File: src/rtl/systolic_array_param.sv
// Output-stationary NxN systolic matrix multiplier: streams A columns and B rows in,
// skews them internally, drains the wavefront, then emits C one row per cycle.
module systolic_array_param #(
  parameter  int N      = 4,
  parameter  int DW     = 8,
  parameter  int SIGNED = 0,
  localparam int AW     = 2*DW + $clog2(N)
) (
  input  logic            clk,
  input  logic            reset,
  input  logic            valid_in,
  output logic            in_ready,
  input  logic [N*DW-1:0] matrix_a_in,
  input  logic [N*DW-1:0] matrix_b_in,
  output logic            valid_out,
  output logic [N*AW-1:0] matrix_c_out,
  output logic            last_out
);

  localparam int CW = $clog2(2*N);
  localparam logic [CW-1:0] LAST_IDX   = CW'(N-1);
  localparam logic [CW-1:0] DRAIN_LAST = CW'(2*N-3);

  typedef enum logic [1:0] {IDLE, LOAD, DRAIN, OUT} state_t;

  state_t        state, state_next;
  logic [CW-1:0] cnt, cnt_next;
  logic          advance;
  logic          drain;
  logic          clear;

  logic [DW-1:0] a_feed [N];
  logic [DW-1:0] b_feed [N];
  logic [DW-1:0] a_edge [N];
  logic [DW-1:0] b_edge [N];
  logic [DW-1:0] a_pass [N][N-1];
  logic [DW-1:0] b_pass [N-1][N];
  logic [AW-1:0] acc_arr [N][N];

  always_ff @(posedge clk) begin
    if (!reset) begin
      state <= IDLE;
      cnt   <= '0;
    end else begin
      state <= state_next;
      cnt   <= cnt_next;
    end
  end

  // cnt counts accepted beats in LOAD, drain cycles in DRAIN and the row index in OUT
  always_comb begin
    state_next = state;
    cnt_next   = cnt;
    in_ready   = 1'b0;
    advance    = 1'b0;
    drain      = 1'b0;
    clear      = 1'b0;
    valid_out  = 1'b0;
    last_out   = 1'b0;
    case (state)
      IDLE: begin
        in_ready = 1'b1;
        if (valid_in) begin
          advance    = 1'b1;
          state_next = LOAD;
          cnt_next   = CW'(1);
        end
      end
      LOAD: begin
        in_ready = 1'b1;
        if (valid_in) begin
          advance = 1'b1;
          if (cnt == LAST_IDX) begin
            state_next = DRAIN;
            cnt_next   = '0;
          end else begin
            cnt_next = cnt + CW'(1);
          end
        end
      end
      DRAIN: begin
        advance = 1'b1;
        drain   = 1'b1;
        if (cnt == DRAIN_LAST) begin
          state_next = OUT;
          cnt_next   = '0;
        end else begin
          cnt_next = cnt + CW'(1);
        end
      end
      OUT: begin
        valid_out = 1'b1;
        if (cnt == LAST_IDX) begin
          last_out   = 1'b1;
          clear      = 1'b1;
          state_next = IDLE;
          cnt_next   = '0;
        end else begin
          cnt_next = cnt + CW'(1);
        end
      end
      default: state_next = IDLE;
    endcase
  end

  // A row i and B column j pass through i (resp. j) skew stages before entering the grid
  for (genvar i = 0; i < N; i++) begin : g_skew
    assign a_feed[i] = drain ? '0 : matrix_a_in[i*DW +: DW];
    assign b_feed[i] = drain ? '0 : matrix_b_in[i*DW +: DW];
    if (i == 0) begin : g_direct
      assign a_edge[i] = a_feed[i];
      assign b_edge[i] = b_feed[i];
    end else begin : g_delay
      logic [DW-1:0] a_sr [i];
      logic [DW-1:0] b_sr [i];
      always_ff @(posedge clk) begin
        if (!reset || clear) begin
          for (int d = 0; d < i; d++) begin
            a_sr[d] <= '0;
            b_sr[d] <= '0;
          end
        end else if (advance) begin
          a_sr[0] <= a_feed[i];
          b_sr[0] <= b_feed[i];
          for (int d = 1; d < i; d++) begin
            a_sr[d] <= a_sr[d-1];
            b_sr[d] <= b_sr[d-1];
          end
        end
      end
      assign a_edge[i] = a_sr[i-1];
      assign b_edge[i] = b_sr[i-1];
    end
  end

  for (genvar i = 0; i < N; i++) begin : g_row
    for (genvar j = 0; j < N; j++) begin : g_pe
      logic [DW-1:0] op_a, op_b;
      logic [AW-1:0] prod;
      logic [AW-1:0] acc_q;

      if (j == 0) begin : g_a_edge
        assign op_a = a_edge[i];
      end else begin : g_a_nbr
        assign op_a = a_pass[i][j-1];
      end
      if (i == 0) begin : g_b_edge
        assign op_b = b_edge[j];
      end else begin : g_b_nbr
        assign op_b = b_pass[i-1][j];
      end

      if (SIGNED != 0) begin : g_smul
        logic signed [2*DW-1:0] p;
        assign p    = $signed(op_a) * $signed(op_b);
        assign prod = {{(AW-2*DW){p[2*DW-1]}}, p};
      end else begin : g_umul
        logic [2*DW-1:0] p;
        assign p    = op_a * op_b;
        assign prod = {{(AW-2*DW){1'b0}}, p};
      end

      always_ff @(posedge clk) begin
        if (!reset || clear) begin
          acc_q <= '0;
        end else if (advance) begin
          acc_q <= acc_q + prod;
        end
      end
      assign acc_arr[i][j] = acc_q;

      // Operand forwarding registers exist only where a neighbour consumes them
      if (j < N-1) begin : g_a_reg
        logic [DW-1:0] a_q;
        always_ff @(posedge clk) begin
          if (!reset || clear) begin
            a_q <= '0;
          end else if (advance) begin
            a_q <= op_a;
          end
        end
        assign a_pass[i][j] = a_q;
      end
      if (i < N-1) begin : g_b_reg
        logic [DW-1:0] b_q;
        always_ff @(posedge clk) begin
          if (!reset || clear) begin
            b_q <= '0;
          end else if (advance) begin
            b_q <= op_b;
          end
        end
        assign b_pass[i][j] = b_q;
      end
    end
  end

  always_comb begin
    matrix_c_out = '0;
    if (state == OUT) begin
      for (int r = 0; r < N; r++) begin
        if (cnt == CW'(r)) begin
          for (int c = 0; c < N; c++) begin
            matrix_c_out[c*AW +: AW] = acc_arr[r][c];
          end
        end
      end
    end
  end

endmodule

File: config.mk
export PLATFORM = ihp-sg13g2
export DESIGN_NAME = systolic_array_param
export DESIGN_NICKNAME = d
export VERILOG_FILES = /design/src/rtl/systolic_array_param.sv
export SDC_FILE = /design/constraint.sdc
export NUM_CORES = 2
export LEC_CHECK = 0
export BUFFER_PORTS_ARGS = -buffer_cell sg13g2_buf_2
export CAP_MARGIN = 10
export CELL_PAD_IN_SITES_DETAIL_PLACEMENT = 0
export CELL_PAD_IN_SITES_GLOBAL_PLACEMENT = 1
export CORE_ASPECT_RATIO = 1.75
export CORE_UTILIZATION = 54
export CTS_CLUSTER_DIAMETER = 50
export CTS_CLUSTER_SIZE = 8
export DETAILED_ROUTE_END_ITERATION = 16
export GPL_TIMING_DRIVEN = 0
export PLACE_DENSITY = 0.85
export SYNTH_ARGS = -nofsm -noshare
export SYNTH_HDL_FRONTEND = slang
export SYNTH_SLANG_ARGS = --single-unit
File: constraint.sdc
create_clock -name clk -period 6.6 [get_ports clk]
set_input_delay 0.66 -clock clk [delete_from_list [all_inputs] [get_ports clk]]
set_output_delay 0.66 -clock clk [all_outputs]
set_load 0.05 [all_outputs]
== Yosys cells after proc, flatten, opt, wreduce, memory -nomap -nowiden ==
Memory sizes are Yosys's and may differ from the RTL's.
Cells that the tools add are included.

* Flip-flop bits (word level): 485
* Bits in writable memories: 96
* Input port bits: 67
* Output and inout port bits: 75
* Word-level logic and storage cells: 162
* Memories kept: 6

{| class="wikitable"
|+ Memories
! memory !! depth !! width !! read ports !! clocked after Yosys merged registers in !! wr ports !! line !! text
|-
| g_skew[3].g_delay.a_sr || 3 || 8 || 3 || 0 || 3 || 114 || <nowiki>logic [DW-1:0] a_sr [i];</nowiki>
|-
| g_skew[3].g_delay.b_sr || 3 || 8 || 3 || 0 || 3 || 115 || <nowiki>logic [DW-1:0] b_sr [i];</nowiki>
|-
| g_skew[2].g_delay.a_sr || 2 || 8 || 2 || 0 || 2 || 114 ||
|-
| g_skew[2].g_delay.b_sr || 2 || 8 || 2 || 0 || 2 || 115 ||
|-
| g_skew[1].g_delay.a_sr || 1 || 8 || 1 || 0 || 1 || 114 ||
|-
| g_skew[1].g_delay.b_sr || 1 || 8 || 1 || 0 || 1 || 115 ||
|}

* Add/sub/neg operators: 17
* $mul: 16
* Equality and inequality tests: 12
* Mux-type cells: 50
* Bitwise operators: 10
* Reductions and logical operators: 9

{| class="wikitable"
|+ Operators by type and width
! cell !! count
|-
| 72-bit 2-to-1 mux || 5
|-
| 18-bit by 16-bit adder with 18-bit output || 16
|-
| 8-bit by 8-bit multiplier with 16-bit output || 16
|-
| 8-bit 2-to-1 mux || 20
|-
| 8-bit OR reduction || 2
|-
| 1-bit 2-to-1 mux || 13
|-
| 3-bit 2-to-1 mux || 4
|-
| 3-bit one-hot mux with 4 select lines || 1
|-
| 2-bit 2-to-1 mux || 5
|-
| 2-bit inequality test, second input constant || 5
|-
| 1-bit bitwise OR || 10
|-
| 2-bit one-hot mux with 4 select lines || 1
|-
| 3-bit by 2-bit == test with 1-bit output, second input constant || 2
|-
| 5-bit AND reduction || 1
|-
| 2-bit == test, second input constant || 2
|-
| 3-bit by 1-bit adder with 3-bit output, second input constant || 1
|-
| 3-bit by 1-bit == test with 1-bit output, second input constant || 1
|-
| 3-bit == test, second input constant || 1
|-
| 3-bit zero test || 1
|-
| 2-bit by 1-bit == test with 1-bit output, second input constant || 1
|-
| 2-bit zero test || 1
|-
| 1-bit one-hot mux with 2 select lines || 1
|-
| 2-bit AND reduction || 1
|-
| 2-bit OR reduction || 1
|-
| 2 further kinds || 2
|}

== Depth between registers and ports, before layout ==
* Depth in word-level cells: 8
* Gate-level depth with buffers: 30
* Gate-level depth less buffers: 21

== Worst setup path before layout ==
Ideal clock, no wire load.

* Kind: input -> register
* Start point: input port matrix_b_in[7]
* End point: register g_row[0].g_pe[0].acc_q[15]
* Setup time: 127 ps
* Data arrival time: 3281 ps
* Required time: 6473 ps
* Path slack: 3192 ps
* Cell stages on the path: 26
* Buffers on the path: 5
* Path through: buf_2 > buf_8 > xnor2_1 > mux2_1 > a221oi_1 > xor2_1 > nor3_1 > nand2_1 > and3_1 > o21ai_1 > xnor2_1 > nand2_1 > a21o_1 > buf_4 > o21ai_1 > nand4_1 > buf_2 > a221oi_1 > buf_2 > nor3_1 > a21oi_1 > nand3_1 > xor2_1 > o21ai_1 > nand2_1 > o21ai_1

* Longest elaborated chain between the ends: 3

{| class="wikitable"
|+ RTL lines
! item !! line !! text
|-
| start, declared || 14 || <nowiki>input logic [N*DW-1:0] matrix_b_in,</nowiki>
|-
| 8-bit 2-to-1 mux || 109 || <nowiki>assign b_feed[i] = drain ? '0 : matrix_b_in[i*DW +: DW];</nowiki>
|-
| 8-bit by 8-bit multiplier with 16-bit output || 159 || <nowiki>assign p = op_a * op_b;</nowiki>
|-
| 18-bit by 16-bit adder with 18-bit output || 167 || <nowiki>acc_q <= acc_q + prod;</nowiki>
|-
| end signal, assigned || 167 ||
|-
| end, declared || 140 || <nowiki>logic [AW-1:0] acc_q;</nowiki>
|}

Every way passes these cells.
A chain may end at the register's enable or synchronous reset.

== Worst setup path after layout ==
* Start point: register g_row[2].g_pe[1].g_a_reg.a_q[2]
* End point: register g_row[2].g_pe[2].acc_q[16]

* Longest elaborated chain between the ends: 2

{| class="wikitable"
|+ RTL lines
! item !! line !! text
|-
| start, declared || 174 || <nowiki>logic [DW-1:0] a_q;</nowiki>
|-
| start signal, assigned || 179 || <nowiki>a_q <= op_a;</nowiki>
|-
| 8-bit by 8-bit multiplier with 16-bit output || 159 ||
|-
| 18-bit by 16-bit adder with 18-bit output || 167 ||
|-
| end signal, assigned || 167 ||
|-
| end, declared || 140 ||
|}

Every way passes these cells.

==> results.yml <==
timing:
  finalHoldViolCount: 0
  fin_ws_ps: 2051
  min_period_ps: 4549
  slew_headroom_pct: 70.97
  setup_viol: 0
  rsz0062_at_grt: "false"
  setup_tns_ps: 0
  tightestPinTransition_ps: 727.9
  clock.fmax_mhz: 219.8
  skew_ps: 16.36
  finalMaxSlewViolations: 0
  fin_crit_sh_pct: 68.93
  fanout_violations: 1
outcome:
  violations: "max-fanout violations"
  status: "finished with violations"
synthesis:
  yosys.area_share.xor_xnor_pct: 20.30
  netlist_instances: 12369
  ys.flop_type: "dfrbpq_1"
  synth_comb_area_leader: "simple AND/OR/NAND/NOR gates"
  muxShareOfSynthArea_pct: 0.4798
  synth-simple-area-share_pct: 23.47
  ys_ff_latch: 581
  ys_types: 39
  syn_avg_cell_area_um2: 11.62
  synth_compound_area_share_pct: 21.19
  synth.cell_area_um2: 143700
  ys_warn_count: 1
  ys_seq_area_share_pct: 19.81
layout:
  num-nets-final: 13804
  postLayoutCellArea_um2: 160700
  final_util_pct: 60.67
  drive_gt1_share_pct: 7.278
  areaGrowthSynthToFinish_pct: 11.81
clock_tree:
  numCtsBuffers: 127
  path_clk_slew_ps: 20
  cts_tree: "built"
  clockRootBuffer: "buf_16"
  post-cts-setup-buffers: 0
  clkLatencyLatePin_ps: 400
  clock_path_buffers: 3
  cts_hold_buffers: 0
  cts_max_level: 4
  cts_sinks: 581
  post_cts_resize_count: 0
routing:
  drcViolationCount: 0
  drt_first_pass_iters: 5
  wl_per_cell_um: 32.53
  drt_iter0_markers: 8895
  drt-total-wl_um: 449200
  vias: 89248
  ant_nets: 0
  drt-vias-per-instance: 6.463
global_routing:
  grt_pass1_wl_um: 630400
  overflow: 0
  first_global_vias: 77552
  antenna_found_initial: 12
  grt_use_total_pct: 18.48
  grt_max_degree: 17
pwr:
  swShare_pct: 22.87
  max-vdd-ir-drop_mv: 13.41
  combPwrFrac_pct: 14.6
  power_frac_clock_pct: 44.0
  powerDensity_nw_per_um2: 73.76
  power_frac_seq_pct: 41.4
  p_int_mw: 9.135
  p_switching_mw: 2.711
  p_leak_nw: 7241
placement:
  dp_slack_ps: 2189
  place_congestion: 0.5738
  dpl.hpwl_um: 383500
  port_buffers: 125
  dpl-instance-area_um2: 153000
critical_path:
  cpPeakStageDelay_ps: 310
  cp-end-kind: "flop"
  cp_slowest_cell: "a221oi_1"
  path_max_fanout: 8
  path_class: "flop to flop"
  crit_path_start: "g_row[2].g_pe[1].g_a_reg.a_q[2]"
  crit_required_ps: 6840
  worstPathArrival_ps: 4790
  worstSetupStartpointType: "flop"
  reg2reg_from: "g_row[2].g_pe[1].g_a_reg.a_q[2]"
floorplan:
  taps: 0
  core_um2: 264900
  die_x_um: 425
  io-pin-count: 142
  fp-row-count: 180
  fp.dieH_um: 717.5
  initial_core_util_pct: 54.27
  dieArea_um2: 304900
worst_hold_path:
  hold_path.startpoint: "g_skew[3].g_delay.a_sr[0][8]"
  min_path_type: "flop to flop"
job:
  maxCapViolations: 0
==> worst max-delay path: cells and delay by family, from the launching register on <==
kind            cells  cell delay, ps
xor+xnor            8            1240
flops               1             170
compound gates      6            1020
buf+inv             8            1140
simple gates        6             820
==> final cells by class <==
cell class,count,area [µm²]
Clock inverter,31,277.6
Timing Repair Buffer,659,5010
Sequential cell,581,28460
Antenna cell,1,5.443
Clock buffer,170,7472
Buffer,1740,16390
Tie cell,581,4217
Fill cell,15471,104200
Multi-Input combinational cell,9162,94060
Inverter,885,4817
==> state kept, by name (all words and copies together), names as in the netlist <==
name and cells:
g_skew.g_delay.a_sr 48, g_row.g_pe.g_b_reg.b_q 96, cnt 3, g_skew.g_delay.b_sr 48, state 2, g_row.g_pe.g_a_reg.a_q 96
g_row.g_pe.acc_q 288
==> cells in the mapped netlist, types with 283 or more instances <==
| cell type | count | area, µm² |
|---|---|---|
| nor2_1 | 778 | 5646 |
| o21ai_1 | 1092 | 9907 |
| xnor2_1 | 1493 | 21670 |
| xor2_1 | 517 | 7504 |
| nand3_1 | 303 | 2749 |
| buf_1 | 1132 | 8216 |
| buf_2 | 308 | 2794 |
| nand2_1 | 1682 | 12210 |
| a21oi_1 | 740 | 6713 |
| and2_1 | 283 | 2567 |
| a22oi_1 | 811 | 8798 |
| inv_1 | 885 | 4817 |
| dfrbpq_1 | 581 | 28460 |
==> power groups by stage <==
stage	Clock (mW)	Sequential [mW]	Combinational (mW)
6_report	5.22	4.91	1.73
3_5_place_dp	0	4.95	1.70
5_1_grt	5.36	4.91	1.89
3_3_place_gp	0	4.95	1.57
2_1_floorplan	0	4.94	1.17
4_1_cts	5.20	4.91	1.71
==> metrics by stage <==
step	cells	hold slack, ps	total power, mW
final	13810	300.0	11.85
after floorplan	12949	273.5	6.107
after global routing	13809	288.5	12.17
after global placement	13074	284.0	6.519
after CTS	13809	288.6	11.82
after detailed placement	13608	290.0	6.649
==> logic make-up (layout without fill, tap and decap cells) <==
kind of cell	after synthesis	after routing
AOI/OAI and AO/OA	3013	3013
other	1	582
and+or+nand+nor	4101	4101
muxes	38	38
DFF	581	581
buffers and inverters	2625	3485
xor gates and xnor gates	2010	2010
==> cell usage in the layout (no fill, tap or decap), types with 3 or more instances in the layout <==
cell / n
buf_8: 110
tiehi: 581
or4_1: 7
nor3_1: 160
nor4_1: 16
buf_4: 197
and2_1: 283
and4_1: 20
nor2_2: 4
nand3_1: 303
xnor2_1: 1493
or2_1: 209
nand4_1: 98
nand3b_1: 50
nor2_1: 778
dfrbpq_1: 581
a22oi_1: 811
inv_4: 16
a21oi_1: 740
a221oi_1: 155
buf_2: 433
xor2_1: 517
nor4_2: 3
nand2b_1: 224
nand2_2: 30
buf_1: 1666
nand2_1: 1682
o21ai_1: 1092
buf_16: 163
or3_1: 27
mux2_1: 38
inv_1: 888
and3_1: 46
a21oi_2: 23
nor2b_1: 149
a21o_1: 190
nor3_2: 9
inv_2: 12
==> final timing paths <==
kind / end / slack [ps] / cells past startpoint
setup / recovery: g_row[2].g_pe[2].acc_q[16] / 2050 / 28
hold reg to reg: g_skew[3].g_delay.a_sr[0][16] / 300 / 2
setup reg to reg: g_row[2].g_pe[2].acc_q[16] / 2050 / 28
hold / removal: g_skew[3].g_delay.a_sr[0][16] / 300 / 2
==> layer usage <==
metal	GRT usage [%]	vias up	routed length [µm]
Metal1	-	42698	-
Metal2	47.63	40376	214500
Metal3	20.73	6040	143100
Metal4	9.115	134	90090
Metal5	0.1215	-	1479
Power figures use the tool's default switching activity.
